[config.mk]
export PLATFORM = ihp-sg13g2
export DESIGN_NAME = tx_frame_scheduler_flat
export DESIGN_NICKNAME = d
export VERILOG_FILES = /design/src/rtl/tx_frame_scheduler_if.sv /design/src/rtl/tx_frame_scheduler.sv /design/src/flat_wrapper.sv
export SDC_FILE = /design/constraint.sdc
export NUM_CORES = 1
export LEC_CHECK = 0
export ABC_CLOCK_PERIOD_IN_PS = 2500
export BUFFER_PORTS_ARGS = -buffer_cell sg13g2_buf_2
export CAP_MARGIN = 20
export CORE_MARGIN = 25
export CORE_UTILIZATION = 38
export DETAILED_ROUTE_END_ITERATION = 7
export GPL_ROUTABILITY_DRIVEN = 0
export PLACE_DENSITY = 0.69
export SLEW_MARGIN = 20
export SYNTH_ARGS = -nofsm -noshare
export SYNTH_HDL_FRONTEND = slang
export SYNTH_SLANG_ARGS = --single-unit
[constraint.sdc]
create_clock -name gtx_clk -period 2.5 [get_ports gtx_clk]
set_input_delay 0.5 -clock gtx_clk [delete_from_list [all_inputs] [get_ports gtx_clk]]
set_output_delay 0.5 -clock gtx_clk [all_outputs]
set_load 0.01 [all_outputs]
[src/rtl/tx_frame_scheduler_if.sv]
// Requester and GMII-side signals of the transmit frame scheduler.
// The master modport is the requester/PHY side; the slave modport is the scheduler.
interface tx_frame_scheduler_if;
  logic       req0;
  logic       req1;
  logic [7:0] data0;
  logic [7:0] data1;
  logic       last0;
  logic       last1;
  logic       gnt0;
  logic       gnt1;
  logic       rd0;
  logic       rd1;
  logic [7:0] TXD;
  logic       TX_EN;
  logic       TX_ER;
  logic       busy;

  modport master (
    output req0, req1, data0, data1, last0, last1,
    input  gnt0, gnt1, rd0, rd1, TXD, TX_EN, TX_ER, busy
  );

  modport slave (
    input  req0, req1, data0, data1, last0, last1,
    output gnt0, gnt1, rd0, rd1, TXD, TX_EN, TX_ER, busy
  );
endinterface

[src/rtl/tx_frame_scheduler.sv]
// Two-requester round-robin GMII frame scheduler: emits preamble, SFD, frame
// bytes (one-cycle latency from rd) and a fixed inter-packet gap.
module tx_frame_scheduler #(
  parameter int PREAMBLE_LEN = 7,
  parameter int IPG_CYCLES   = 11
) (
  input logic                 gtx_clk,
  input logic                 mr_main_reset,
  tx_frame_scheduler_if.slave bus
);

  typedef enum logic [2:0] {
    IDLE,
    PREAMBLE,
    SFD,
    DATA,
    IPG
  } state_e;

  localparam logic [4:0] PRE_RELOAD = 5'(PREAMBLE_LEN - 1);
  localparam logic [4:0] IPG_RELOAD = 5'(IPG_CYCLES - 1);
  localparam logic [7:0] PRE_BYTE   = 8'h55;
  localparam logic [7:0] SFD_BYTE   = 8'hD5;

  state_e     state_q, state_d;
  logic [4:0] cnt_q, cnt_d;
  logic [1:0] gnt_q, gnt_d;
  logic       last_gnt_q, last_gnt_d;
  logic       done_q, done_d;
  logic [7:0] txd_q, txd_d;
  logic       tx_en_q, tx_en_d;
  logic       tx_er_q, tx_er_d;

  logic       req_g;
  logic [7:0] data_g;
  logic       last_g;
  logic       rd_g;
  logic       pick;

  // Mux the granted requester; done_q marks that the frame's final byte (or an
  // underrun) has been taken, so the current DATA cycle is the last one.
  always_comb begin
    req_g  = gnt_q[1] ? bus.req1  : bus.req0;
    data_g = gnt_q[1] ? bus.data1 : bus.data0;
    last_g = gnt_q[1] ? bus.last1 : bus.last0;
    rd_g   = (state_q == SFD) || ((state_q == DATA) && !done_q);
  end

  // last_gnt_q holds the index of the requester granted most recently.
  always_comb begin
    pick = 1'b0;
    if (bus.req0 && bus.req1) begin
      pick = ~last_gnt_q;
    end else if (bus.req1) begin
      pick = 1'b1;
    end
  end

  always_comb begin
    state_d    = state_q;
    cnt_d      = cnt_q;
    gnt_d      = gnt_q;
    last_gnt_d = last_gnt_q;
    done_d     = done_q;
    txd_d      = 8'h00;
    tx_en_d    = 1'b0;
    tx_er_d    = 1'b0;

    case (state_q)
      IDLE: begin
        if (bus.req0 || bus.req1) begin
          state_d    = PREAMBLE;
          cnt_d      = PRE_RELOAD;
          gnt_d      = pick ? 2'b10 : 2'b01;
          last_gnt_d = pick;
          done_d     = 1'b0;
          txd_d      = PRE_BYTE;
          tx_en_d    = 1'b1;
        end
      end

      PREAMBLE: begin
        tx_en_d = 1'b1;
        if (cnt_q == 5'd0) begin
          state_d = SFD;
          txd_d   = SFD_BYTE;
        end else begin
          cnt_d = cnt_q - 5'd1;
          txd_d = PRE_BYTE;
        end
      end

      SFD, DATA: begin
        if (!rd_g) begin
          state_d = IPG;
          cnt_d   = IPG_RELOAD;
          gnt_d   = 2'b00;
          done_d  = 1'b0;
        end else if (!req_g) begin
          // Requester vanished mid-frame: flag one errored byte, then gap.
          state_d = DATA;
          done_d  = 1'b1;
          tx_en_d = 1'b1;
          tx_er_d = 1'b1;
        end else begin
          state_d = DATA;
          done_d  = last_g;
          txd_d   = data_g;
          tx_en_d = 1'b1;
        end
      end

      IPG: begin
        if (cnt_q == 5'd0) begin
          state_d = IDLE;
        end else begin
          cnt_d = cnt_q - 5'd1;
        end
      end

      default: begin
        state_d = IDLE;
        cnt_d   = 5'd0;
        gnt_d   = 2'b00;
        done_d  = 1'b0;
      end
    endcase
  end

  always_ff @(posedge gtx_clk) begin
    if (mr_main_reset) begin
      state_q    <= IDLE;
      cnt_q      <= 5'd0;
      gnt_q      <= 2'b00;
      last_gnt_q <= 1'b1;
      done_q     <= 1'b0;
      txd_q      <= 8'h00;
      tx_en_q    <= 1'b0;
      tx_er_q    <= 1'b0;
    end else begin
      state_q    <= state_d;
      cnt_q      <= cnt_d;
      gnt_q      <= gnt_d;
      last_gnt_q <= last_gnt_d;
      done_q     <= done_d;
      txd_q      <= txd_d;
      tx_en_q    <= tx_en_d;
      tx_er_q    <= tx_er_d;
    end
  end

  assign bus.gnt0  = gnt_q[0];
  assign bus.gnt1  = gnt_q[1];
  assign bus.rd0   = rd_g && gnt_q[0];
  assign bus.rd1   = rd_g && gnt_q[1];
  assign bus.TXD   = txd_q;
  assign bus.TX_EN = tx_en_q;
  assign bus.TX_ER = tx_er_q;
  assign bus.busy  = (state_q != IDLE);

endmodule

[src/flat_wrapper.sv]
// flat-port wrapper written by rule: the top's interface ports become plain ports
module tx_frame_scheduler_flat 
#(
  parameter int PREAMBLE_LEN = 7,
  parameter int IPG_CYCLES   = 11
)
  (gtx_clk, mr_main_reset, bus_req0, bus_req1, bus_data0, bus_data1, bus_last0, bus_last1, bus_gnt0, bus_gnt1, bus_rd0, bus_rd1, bus_TXD, bus_TX_EN, bus_TX_ER, bus_busy);
  tx_frame_scheduler_if bus_i ();
  input logic gtx_clk;
  input logic mr_main_reset;
  input wire logic [$bits(bus_i.req0)-1:0] bus_req0;
  input wire logic [$bits(bus_i.req1)-1:0] bus_req1;
  input wire logic [$bits(bus_i.data0)-1:0] bus_data0;
  input wire logic [$bits(bus_i.data1)-1:0] bus_data1;
  input wire logic [$bits(bus_i.last0)-1:0] bus_last0;
  input wire logic [$bits(bus_i.last1)-1:0] bus_last1;
  output wire logic [$bits(bus_i.gnt0)-1:0] bus_gnt0;
  output wire logic [$bits(bus_i.gnt1)-1:0] bus_gnt1;
  output wire logic [$bits(bus_i.rd0)-1:0] bus_rd0;
  output wire logic [$bits(bus_i.rd1)-1:0] bus_rd1;
  output wire logic [$bits(bus_i.TXD)-1:0] bus_TXD;
  output wire logic [$bits(bus_i.TX_EN)-1:0] bus_TX_EN;
  output wire logic [$bits(bus_i.TX_ER)-1:0] bus_TX_ER;
  output wire logic [$bits(bus_i.busy)-1:0] bus_busy;
  assign bus_i.req0 = bus_req0;
  assign bus_i.req1 = bus_req1;
  assign bus_i.data0 = bus_data0;
  assign bus_i.data1 = bus_data1;
  assign bus_i.last0 = bus_last0;
  assign bus_i.last1 = bus_last1;
  assign bus_gnt0 = bus_i.gnt0;
  assign bus_gnt1 = bus_i.gnt1;
  assign bus_rd0 = bus_i.rd0;
  assign bus_rd1 = bus_i.rd1;
  assign bus_TXD = bus_i.TXD;
  assign bus_TX_EN = bus_i.TX_EN;
  assign bus_TX_ER = bus_i.TX_ER;
  assign bus_busy = bus_i.busy;
  tx_frame_scheduler #(.PREAMBLE_LEN(PREAMBLE_LEN), .IPG_CYCLES(IPG_CYCLES)) u_core (.gtx_clk(gtx_clk), .mr_main_reset(mr_main_reset), .bus(bus_i));
endmodule
; Word-level counts from Yosys, hierarchy flattened
; Cells that the tools add are included.
[classes]
addsub = 1
eq_ne = 9
muxes = 31
n_bitwise = 4
reduce_logical = 18
[op_table]
columns = cell, count
row1 = $mux 8, 4
row2 = $pmux 8 s3, 1
row3 = $mux 5, 3
row4 = $pmux 5 s3, 1
row5 = $mux 3, 4
row6 = $pmux 3 s4, 1
row7 = $mux 1, 10
row8 = $reduce_and 3->1, 3
row9 = $mux 7, 1
row10 = $eq 3x2->1 const B, 2
row11 = $mux 2, 3
row12 = $ne 2x1->1 const B, 3
row13 = $pmux 1 s3, 2
row14 = $pmux 2 s3, 1
row15 = $logic_not 5->1, 1
row16 = $sub 5x1->5 const B, 1
row17 = $logic_and 1x1->1, 4
row18 = $ne 2x2->1 const B, 2
row19 = $not 1->1, 4
row20 = $reduce_and 2->1, 2
row21 = $reduce_or 2->1, 2
row22 = $eq 3x1->1 const B, 1
row23 = $eq 3x3->1 const B, 1
row24 = $logic_not 3->1, 1
row25 = 4 further kinds, 5
[word_totals]
ff_bits = 22
word_cells = 71

; Longest topological paths before layout
; Gate-level depths: netlist of run 1.
[logic_depth]
word_depth = 5
mapped_depth = 5
ltp_nobuf = 5

; Worst setup path after synthesis of run 1
; No wires, ideal clock.
[synth_path]
path_kind = in2reg
start = input bus_req0
end = register u_core.cnt_q[3]
setup_time_ns = 0.139
arrival_time_ns = 1.070
slack_ns = 1.292
stages = 5
path_cell_list = or2_1 a221oi_1 buf_2 o21ai_1 a221oi_1
[synth_between]
elab_chain_len = 3
[synth_rtl]
columns = item, line_no
row1 = "start, declared", flat_wrapper.sv:11  ; input wire logic [$bits(bus_i.req0)-1:0] bus_req0;
row2 = $logic_or 1x1->1, tx_frame_scheduler.sv:71  ; if (bus.req0 || bus.req1) begin
row3 = $ne 2x1->1 (no line), n/a
row4 = $reduce_and 3->1 (no line), n/a
row5 = "end signal, assigned", tx_frame_scheduler.sv:142  ; cnt_q <= cnt_d;
row6 = "end, declared", tx_frame_scheduler.sv:26  ; logic [4:0] cnt_q, cnt_d;
; No other way between the ends.
; A chain may end at the register's enable or synchronous reset.

; Worst setup path in the final report of run 1
[layout_path]
start = register u_core.state_q[1]
end = output bus_rd0
[layout_between]
elab_chain_len = 4
[layout_rtl]
columns = item, line_no
row1 = "start, declared", tx_frame_scheduler.sv:25  ; state_e state_q, state_d;
row2 = "start signal, assigned", tx_frame_scheduler.sv:141  ; state_q <= state_d;
row3 = $eq 3x2->1, tx_frame_scheduler.sv:46  ; rd_g = (state_q == SFD) || ((state_q == DATA) && !done_q);
row4 = $logic_and 1x1->1, tx_frame_scheduler.sv:46
row5 = $logic_or 1x1->1 (*), tx_frame_scheduler.sv:46
row6 = $logic_and 1x1->1 (*), tx_frame_scheduler.sv:154  ; assign bus.rd0 = rd_g && gnt_q[0];
row7 = "end, declared", flat_wrapper.sv:19  ; output wire logic [$bits(bus_i.rd0)-1:0] bus_rd0;
; Every way passes the cells marked *; elsewhere a longest branch is shown, timed or not.

==> results of run 1 <==
cell usage after synthesis:
master and instances:
xnor2_1 2, or4_1 1, a221oi_1 6, buf_2 4, tiehi 1, nor2b_1 10, nand2b_1 6, nand2_1 5
nand3b_1 3, and2_1 3, nor4_1 1, a21oi_1 19, a21o_1 6, inv_1 8, o21ai_1 16, buf_1 5
nor2_2 1, nor2_1 12, nor3_2 1, dfrbpq_1 22, nor2b_2 1, nor3_1 3, or2_1 6, or3_1 2
nand3_1 4
critical path, stage by stage (launching register included):
cell and delay, ps:
dfrbpq_1 270, nand2b_1 150, nor2b_2 120, and2_1 120
buf_2 80
worst paths after layout:
check	depth (start not counted)	start	to
worst max-delay path	4	u_core.state_q[1]	bus_rd0
worst min-delay path	2	u_core.cnt_q[4]	u_core.cnt_q[4]
worst max register to register	6	u_core.state_q[1]	u_core.cnt_q[3]
worst min register to register	2	u_core.cnt_q[4]	u_core.cnt_q[4]
final cells by class:
cell class	count	area, um^2
clock inverter	2	10.9
fill	329	2670
inverter	8	43.5
clock buffer	5	72.6
tie	22	160
multi-input combinational	108	1050
timing repair buffer	46	399
sequential	22	1080
per-layer routing:
layer | GRT usage, % | vias to the layer above
Metal5 | 0 | -
Metal4 | 0 | 0
Metal3 | 6.47 | 17
Metal2 | 10.4 | 524
Metal1 | - | 634
flip-flops by register name, summed over array words and instances (netlist names):
signal and flops:
u_core.bus.TXD 8, u_core.bus.TX_EN 1, u_core.bus.TX_ER 1, u_core.cnt_q 5, u_core.done_q 1, u_core.gnt_q 2
u_core.last_gnt_q 1, u_core.state_q 3
where the power goes:
| part | switching, mW | internal (mW) |
|---|---|---|
| clock network | 0.0765 | 0.0761 |
| registers | 0.0388 | 0.572 |
| logic | 0.188 | 0.145 |
| total | 0.303 | 0.793 |
metrics by stage:
step / instance area [um^2] / hold WS (ps) / utilization, % / cells
final: 2820 / 305 / 51.4 / 213
after detailed placement: 2730 / 291 / 49.9 / 206
after floorplan: 2410 / 262 / - / 169
after global routing: 2820 / 326 / 51.4 / 213
after global placement: 2730 / 282 / 49.9 / 206
after CTS: 2820 / 304 / 51.4 / 213
kinds of logic (layout without fill, tap and decap cells):
group | after synthesis | count (layout) | synth area share [%]
buffers and inverters | 17 | 61 | 5.15
flip-flops | 22 | 22 | 47.8
XOR/XNOR | 2 | 2 | 1.29
AO/OA/AOI/OAI | 47 | 47 | 21.3
AND/OR/NAND/NOR | 59 | 59 | 24.1
other | 1 | 22 | 0.322
==> results.sh, run 1 <==
export IMPL_status="completed"
export IMPL_htree_levels=2
export IMPL_cts_setup_buffers=0
export IMPL_antenna_found_initial=0
export IMPL_report_power_total_mw=1.10
export IMPL_yosysWarningCount=1
export IMPL_startpoint_type="flip-flop"
export IMPL_layout_drive_gt1_share_pct=20.7
export IMPL_clk_pin_slew_worst_paths_ps=50
export IMPL_portBuffers=36
export IMPL_slew_headroom_pct=86.9
export IMPL_vias_per_cell=5.52
export IMPL_wl_um=4650
export IMPL_wl_metal2_um=2510
export IMPL_synth_area_leaders="dfrbpq_1 48%, a21oi_1 7.6%, o21ai_1 6.4%, nor2b_1 4.0%, a221oi_1 3.9%"
export IMPL_crit_arrival_ps=930
export IMPL_root_buffer="buf_4"
export IMPL_fin_crit_sh_pct=57.1
export IMPL_grt_max_degree=9
export IMPL_drv_fanout=0
export IMPL_cts_resized_gates=0
export IMPL_cts_num_sinks=22
export IMPL_cts_tree="built"
export IMPL_cts_buffer_depth=2
export IMPL_route_metal3_wl_um=2080
export IMPL_synthDistinctLibCells=25
export IMPL_synth_top_area_share_pct=47.8
export IMPL_areaGrowthSynthToFinish_pct=25.0
export IMPL_tns_ps=0
export IMPL_setup_slack_ps=1070
export IMPL_start_util_pct=41.1
export IMPL_drtIter0Drc=92
export IMPL_synth_avg_cell_area_um2=15.2
export IMPL_path_class="reg2out"
export IMPL_maxCapViolations=0
export IMPL_syn_instance_count=148
export IMPL_dr_pass1_iters=4
export IMPL_peakVddDrop_uv=4480
export IMPL_tightest_slew_ps=328
export IMPL_max_clock_freq_mhz=701
export IMPL_reg2reg_setup_slack_ps=1090
export IMPL_synth_seq_cells=22
export IMPL_taps=0
export IMPL_maxSlewViolCount=0
export IMPL_topRoutingLayerUsed="Metal4"
export IMPL_wl_metal4_um=63
export IMPL_grt_pass1_wl_um=7240
export IMPL_grt_use_total_pct=4.10
export IMPL_final_common_cell="buf_2"
export IMPL_grt_pass1_vias=1217
export IMPL_diodes=0
export IMPL_wire_per_inst_um=21.8
export IMPL_numCtsBuffers=5
export IMPL_p_leak_nw=178
export IMPL_pwr_density_cell_nw_per_um2=389
export IMPL_worst_hold_path_type="reg2reg"
export IMPL_globalRouteOverflowTotal=0
export IMPL_setup_viol=0
export IMPL_rsz0062_at_grt="false"
export IMPL_dp_hpwl_um=3890
export IMPL_syn_area_um2=2250
export IMPL_vias=1175
export IMPL_hold_viol=0
export IMPL_period_needed_ps=1430
export IMPL_clock_skew_ps=5.73
export IMPL_ios=37
export IMPL_worstSetupEndpointType="primary output"
export IMPL_dp_slack_ps=967
export IMPL_core_area_um2=5480
export IMPL_ys_seq_area_share_pct=47.8
export IMPL_nNetsFinal=235
export IMPL_fp_dieH_um=127
export IMPL_dieArea_um2=16100
export IMPL_drc=0
export IMPL_synth_largest_area_cell="dfrbpq_1"
export IMPL_worstSkewPairLatency_ps=190
export IMPL_ctsHoldBuffers=0
export IMPL_drtAntennaViolNets=0
export IMPL_placementRows=19
export IMPL_die_w_um=127
export IMPL_layout_common_cells="36 x buf_2, 22 x dfrbpq_1, 22 x tiehi, 19 x a21oi_1, 16 x o21ai_1"
export IMPL_critPathRequiredTime_ps=2000
export IMPL_cp_max_fo=8
Power figures use the tool's default switching activity.
==> run 2: changes to the inputs <==
--- a/config.mk
+++ b/config.mk
@@ -5,7 +5,8 @@
 export SDC_FILE = /design/constraint.sdc
 export NUM_CORES = 1
 export LEC_CHECK = 0
-export ABC_CLOCK_PERIOD_IN_PS = 2500
+export ABC_AREA = 1
+export ABC_CLOCK_PERIOD_IN_PS = 1380
 export BUFFER_PORTS_ARGS = -buffer_cell sg13g2_buf_2
 export CAP_MARGIN = 20
 export CORE_MARGIN = 25
==> constraint.sdc (replaced) <==
create_clock -name gtx_clk -period 1.38 [get_ports gtx_clk]
set_input_delay 0.276 -clock gtx_clk [delete_from_list [all_inputs] [get_ports gtx_clk]]
set_output_delay 0.276 -clock gtx_clk [all_outputs]
set_load 0.01 [all_outputs]
==> run 2 against run 1 <==
  * Hold slack worse by 34 ps
  * Clock power is 81% higher
  * Register-to-register slack worse by 800 ps
  * Via count shrank 6.4%
  * Cell area down 0.90%
  * Area after synthesis down 0.56%
  * Utilization shrank 0.46 points
  * Non-clock buffer count shrank 5
  * Largest power group unchanged
  * Highest routed layer unchanged
==> results.sh, run 2 <==
export IMPL_status="completed"
export IMPL_numCtsBuffers=5
export IMPL_largest_register_ffs=8
export IMPL_vias=1100
export IMPL_grt_use_total_pct=3.90
export IMPL_startpoint="u_core.state_q[2]"
export IMPL_drtAntennaViolNets=0
export IMPL_cts_setup_buffers=0
export IMPL_rsz0062_at_grt="false"
export IMPL_cts_resized_gates=0
export IMPL_cts_buffer_depth=2
export IMPL_yosysWarningCount=1
export IMPL_path_class="reg2out"
export IMPL_path_cells="inv_4, nand2_2, a21oi_2, inv_4, nor2_1, buf_2"
export IMPL_grt_max_degree=9
export IMPL_synth_commonest_cells="24 x nand2_1, 22 x dfrbpq_1, 18 x a21oi_1"
export IMPL_core_area_um2=5480
export IMPL_ctsHoldBuffers=0
export IMPL_post_dp_cell_area_um2=2710
export IMPL_hp_start="bus_data0[1]"
export IMPL_slowest_delay_ps=250
export IMPL_drc=0
export IMPL_ys_seq_area_share_pct=48.1
export IMPL_reg2reg_from="u_core.state_q[2]"
export IMPL_drv_fanout=0
export IMPL_period_needed_ps=1200
export IMPL_dp_hpwl_um=3790
export IMPL_portBuffers=36
export IMPL_placementRows=19
export IMPL_layout_common_cells="37 x buf_2, 24 x nand2_1, 22 x dfrbpq_1, 22 x tiehi, 18 x a21oi_1"
export IMPL_cpMaxStageDelayCell="dfrbpq_1"
export IMPL_clock_skew_ps=6.63
export IMPL_worstSkewPairLatency_ps=190
export IMPL_dr_pass1_iters=4
export IMPL_dieArea_um2=16100
export IMPL_htree_levels=2
export IMPL_ios=37
export IMPL_antenna_found_initial=0
export IMPL_reg2reg_setup_slack_ps=290
export IMPL_fp_dieH_um=127
export IMPL_wl_metal2_um=2620
export IMPL_critPathRequiredTime_ps=1100
export IMPL_synth_seq_cells=22
export IMPL_synth_avg_cell_area_um2=14.8
export IMPL_worst_hold_path_type="in2reg"
export IMPL_wl_um=4480
export IMPL_synthDistinctLibCells=27
export IMPL_cp_top_family="flip-flops"
export IMPL_maxCapViolations=0
export IMPL_areaGrowthSynthToFinish_pct=24.5
export IMPL_n_fill_cell=352
export IMPL_cp_max_fo=6
export IMPL_p_leak_nw=177
export IMPL_wl_metal4_um=17
export IMPL_route_metal3_wl_um=1840
export IMPL_maxSlewViolCount=0
export IMPL_hold_viol=0
export IMPL_worstSetupEndpointType="primary output"
export IMPL_tightest_slew_ps=251
export IMPL_yosysMostFrequentCell="nand2_1"
export IMPL_synth_top_area_share_pct=48.1
export IMPL_area_sequential_um2=1080
export IMPL_drtIter0Drc=83
export IMPL_max_clock_freq_mhz=834
export IMPL_path_buf_inv=3
export IMPL_root_buffer="buf_4"
export IMPL_nNetsFinal=238
export IMPL_cp_common_cell="inv_4"
export IMPL_crit_arrival_ps=920
export IMPL_synth_area_leaders="dfrbpq_1 48%, nand2_1 7.8%, a21oi_1 7.3%, o21ai_1 4.9%, nand2_2 4.4%"
export IMPL_grt_pass1_wl_um=6760
export IMPL_synth_largest_area_cell="dfrbpq_1"
export IMPL_globalRouteOverflowTotal=0
export IMPL_cts_num_sinks=22
export IMPL_final_common_cell="buf_2"
export IMPL_taps=0
export IMPL_syn_area_um2=2240
export IMPL_die_w_um=127
export IMPL_tns_ps=0
export IMPL_start_util_pct=40.9
export IMPL_syn_instance_count=151
export IMPL_startpoint_type="flip-flop"
export IMPL_slew_headroom_pct=90.0
export IMPL_finalInstanceArea_um2=2790
export IMPL_layout_drive_gt1_share_pct=30.6
export IMPL_wire_per_inst_um=20.7
export IMPL_pwr_density_cell_nw_per_um2=808
export IMPL_fin_crit_sh_pct=86.8
export IMPL_peakVddDrop_uv=21700
export IMPL_multi_input_area_um2=1000
export IMPL_setup_viol=0
export IMPL_cts_tree="built"
export IMPL_ys_flop_type="dfrbpq_1"
export IMPL_vias_per_cell=5.09
export IMPL_diodes=0
export IMPL_grt_pass1_vias=1091
export IMPL_clk_pin_slew_worst_paths_ps=40
## run 2: cell count changes after synthesis, sizes merged, moves of 4 or more
cell    before  now
or2          6    0
nand2b       6    2
inv          8   16
o21ai       16   12
nor2b       11    7
buf          9    4
nand2        5   33
a221oi       6    0
a21o         6    2
## run 2: worst paths after layout
check                      end  depth (start not counted)
max                    bus_rd1                          6
min          u_core.bus.TXD[1]                          3
max reg2reg  u_core.bus.TXD[4]                          6
min reg2reg    u_core.cnt_q[4]                          2
## run 2: worst min-delay path, delay by kind of cell
| kind | cells | cell delay [ps] |
|---|---|---|
| compound gates | 1 | 50 |
| buf+inv | 1 | 60 |
| simple gates | 1 | 40 |
## run 2: area by class of cell
class / count / area share (%)
flip-flops and latches: 22 / 38.6
multi-input cells: 108 / 35.8
clock buffers: 5 / 2.60
tie cells: 22 / 5.72
inverters: 16 / 3.77
repair buffers: 41 / 13.1
clock inverters: 2 / 0.390
## run 2: report_power, final
part | total (mW) | switching [mW] | internal [mW]
Clock | 0.277 | 0.139 | 0.138
Sequential | 1.17 | 0.0704 | 1.10
Combinational | 0.808 | 0.494 | 0.314
## run 2: kinds of logic after synthesis
kind of cell,share of synthesized area (%)
xor+xnor,1.30
simple gates,29.4
flops,48.1
other cells,0.324
buf+inv,6.96
compound gates,13.9
## run 2: metal layers
metal	track usage [%]	share of wire [%]
Metal2	9.94	59
Metal4	0	0.38
Metal3	6.11	41
Metal5	0	0
## run 2: per-stage QoR
| stage | instances | util [%] | worst slack, ps | total power [mW] | hold WS, ps |
|---|---|---|---|---|---|
| 4_1_cts | 216 | 50.9 | 173 | 2.27 | 270 |
| 3_3_place_gp | 209 | 49.4 | 324 | 1.99 | 268 |
| 6_report | 216 | 50.9 | 182 | 2.25 | 271 |
| 3_5_place_dp | 209 | 49.4 | 300 | 1.99 | 271 |
| 2_1_floorplan | 172 | - | 500 | 1.75 | 256 |
| 5_1_grt | 216 | 50.9 | 99.3 | 2.42 | 271 |
==> run 3: changes to the inputs <==
--- a/config.mk
+++ b/config.mk
@@ -14,6 +14,7 @@
 export DETAILED_ROUTE_END_ITERATION = 7
 export GPL_ROUTABILITY_DRIVEN = 0
 export PLACE_DENSITY = 0.69
+export REMOVE_ABC_BUFFERS = 1
 export SLEW_MARGIN = 20
 export SYNTH_ARGS = -nofsm -noshare
 export SYNTH_HDL_FRONTEND = slang
==> run 3 against run 2 <==
  * Power is 0.21% lower
  * Maximum frequency rose by 0.49%
  * Register-to-register slack lost 30 ps
  * Cell area is 0.33% lower
  * Via count shrank 3.1%
  * Highest routed layer unchanged
==> results.sh, run 3 (synthesis results as in run 2) <==
export IMPL_path_buf_inv=3
export IMPL_htree_levels=2
export IMPL_taps=0
export IMPL_cts_tree="built"
export IMPL_die_w_um=127
export IMPL_cts_num_sinks=22
export IMPL_n_fill_cell=337
export IMPL_use_metal4_pct=0
export IMPL_nNetsFinal=237
export IMPL_wl_metal2_um=2460
export IMPL_post_dp_cell_area_um2=2700
export IMPL_tightest_slew_ps=326
export IMPL_rsz0062_at_grt="false"
export IMPL_start_util_pct=40.9
export IMPL_crit_arrival_ps=920
export IMPL_fin_crit_sh_pct=86.4
export IMPL_core_area_um2=5480
export IMPL_vias_per_cell=4.96
export IMPL_grt_pass1_wl_um=7200
export IMPL_holdPathStages=3
export IMPL_hold_viol=0
export IMPL_peakVddDrop_uv=4870
export IMPL_startpoint_type="flip-flop"
export IMPL_diodes=0
export IMPL_areaGrowthSynthToFinish_pct=24.1
export IMPL_globalRouteOverflowTotal=0
export IMPL_wire_per_inst_um=20.4
export IMPL_critPathRequiredTime_ps=1100
export IMPL_layout_cells_non_filler=215
export IMPL_final_common_cell="buf_2"
export IMPL_dr_pass1_iters=4
export IMPL_cp_max_fo=6
export IMPL_worstSkewPairLatency_ps=190
export IMPL_drtAntennaViolNets=0
export IMPL_clk_pin_slew_worst_paths_ps=50
export IMPL_clock_skew_ps=4.99
export IMPL_dp_hpwl_um=3620
export IMPL_path_cells="inv_4, nand2_2, a21oi_2, inv_4, nor2_1, buf_2"
export IMPL_cp_top_family="flip-flops"
export IMPL_hp_start="bus_data0[3]"
export IMPL_layout_common_cells="36 x buf_2, 24 x nand2_1, 22 x dfrbpq_1, 22 x tiehi, 18 x a21oi_1"
export IMPL_ios=37
export IMPL_cts_setup_buffers=0
export IMPL_worst_path_stages=6
export IMPL_portBuffers=36
export IMPL_whs_endpoint="u_core.bus.TXD[3]"
export IMPL_slowest_delay_ps=250
export IMPL_fin_util_pct=50.7
export IMPL_drc=0
export IMPL_maxCapViolations=0
export IMPL_root_buffer="buf_4"
export IMPL_setup_viol=0
export IMPL_report_power_total_mw=2.25
export IMPL_cp_common_cell="inv_4"
export IMPL_numCtsBuffers=5
export IMPL_p_leak_nw=180
export IMPL_grt_max_degree=9
export IMPL_wl_um=4380
export IMPL_layout_drive_gt1_share_pct=30.2
export IMPL_worst_hold_path_type="in2reg"
export IMPL_cts_resized_gates=0
export IMPL_finalInstanceArea_um2=2780
export IMPL_maxSlewViolCount=0
export IMPL_dieArea_um2=16100
export IMPL_period_needed_ps=1190
export IMPL_placedCellCount=208
export IMPL_grt_use_metal3_pct=6.60
export IMPL_fp_dieH_um=127
export IMPL_path_class="reg2out"
export IMPL_grt_use_total_pct=4.12
export IMPL_reg2reg_depth=5
export IMPL_wl_metal4_um=51
export IMPL_grt_busiest_layer="Metal2"
export IMPL_antenna_found_initial=0
export IMPL_pwr_density_cell_nw_per_um2=809
export IMPL_slew_headroom_pct=87.0
export IMPL_worstSetupEndpointType="primary output"
export IMPL_reg2reg_from="u_core.state_q[2]"
export IMPL_r2r_end="u_core.bus.TXD[2]"
export IMPL_vias=1066
export IMPL_use_metal2_pct=10.3
export IMPL_drv_fanout=0
export IMPL_grt_pass1_vias=1152
export IMPL_route_metal3_wl_um=1870
export IMPL_cpMaxStageDelayCell="dfrbpq_1"
export IMPL_largest_register_ffs=8
export IMPL_status="completed"
export IMPL_max_clock_freq_mhz=839
export IMPL_ctsHoldBuffers=0
export IMPL_reg2reg_setup_slack_ps=260
export IMPL_placementRows=19
export IMPL_cts_buffer_depth=2
export IMPL_drtIter0Drc=85
export IMPL_tns_ps=0
[run 3: through the flow]
stage | setup WS [ps] | hold slack [ps]
floorplan | 370 | 256
global placement | 271 | 270
detailed placement | 227 | 269
CTS | 170 | 252
global route | 86.5 | 250
finish | 188 | 261
[run 3: layer usage]
metal   share of wire (%)  up-vias
Metal3                 43       11
Metal2                 56      446
Metal1                  -      609
Metal4                1.2        0
Metal5                  0        -
[run 3: worst max path at each step]
stage,start,end,slack [ps]
final,u_core.state_q[2],bus_rd1,190
after detailed placement,bus_req0,u_core.bus.TXD[2],230
after global placement,bus_req0,u_core.bus.TXD[2],270
after global routing,u_core.state_q[2],u_core.bus.TXD[2],90
after floorplan,u_core.gnt_q[1],u_core.bus.TXD[0],370
after CTS,u_core.state_q[2],bus_rd1,170
[run 3: worst register-to-register path: cells and delay by family, from the launching register on]
kind / cells / stage delay, ps
buffers and inverters: 1 / 50
AOI/OAI and AO/OA: 2 / 300
DFF: 1 / 250
and+or+nand+nor: 2 / 380
[run 3: area by class of cell]
class	count	area, um^2	share of cell area, %
clock buffers	5	72.6	2.61
inverters	16	105	3.78
repair buffers	40	356	12.8
flip-flops and latches	22	1080	38.7
multi-input cells	108	1000	35.9
clock inverters	2	10.9	0.391
tie cells	22	160	5.74
[run 3: power breakdown]
| group | total, mW | switching [mW] | internal, mW |
|---|---|---|---|
| clock network | 0.285 | 0.147 | 0.138 |
| logic | 0.792 | 0.481 | 0.311 |
| registers | 1.17 | 0.0741 | 1.10 |
| total | 2.25 | 0.701 | 1.55 |
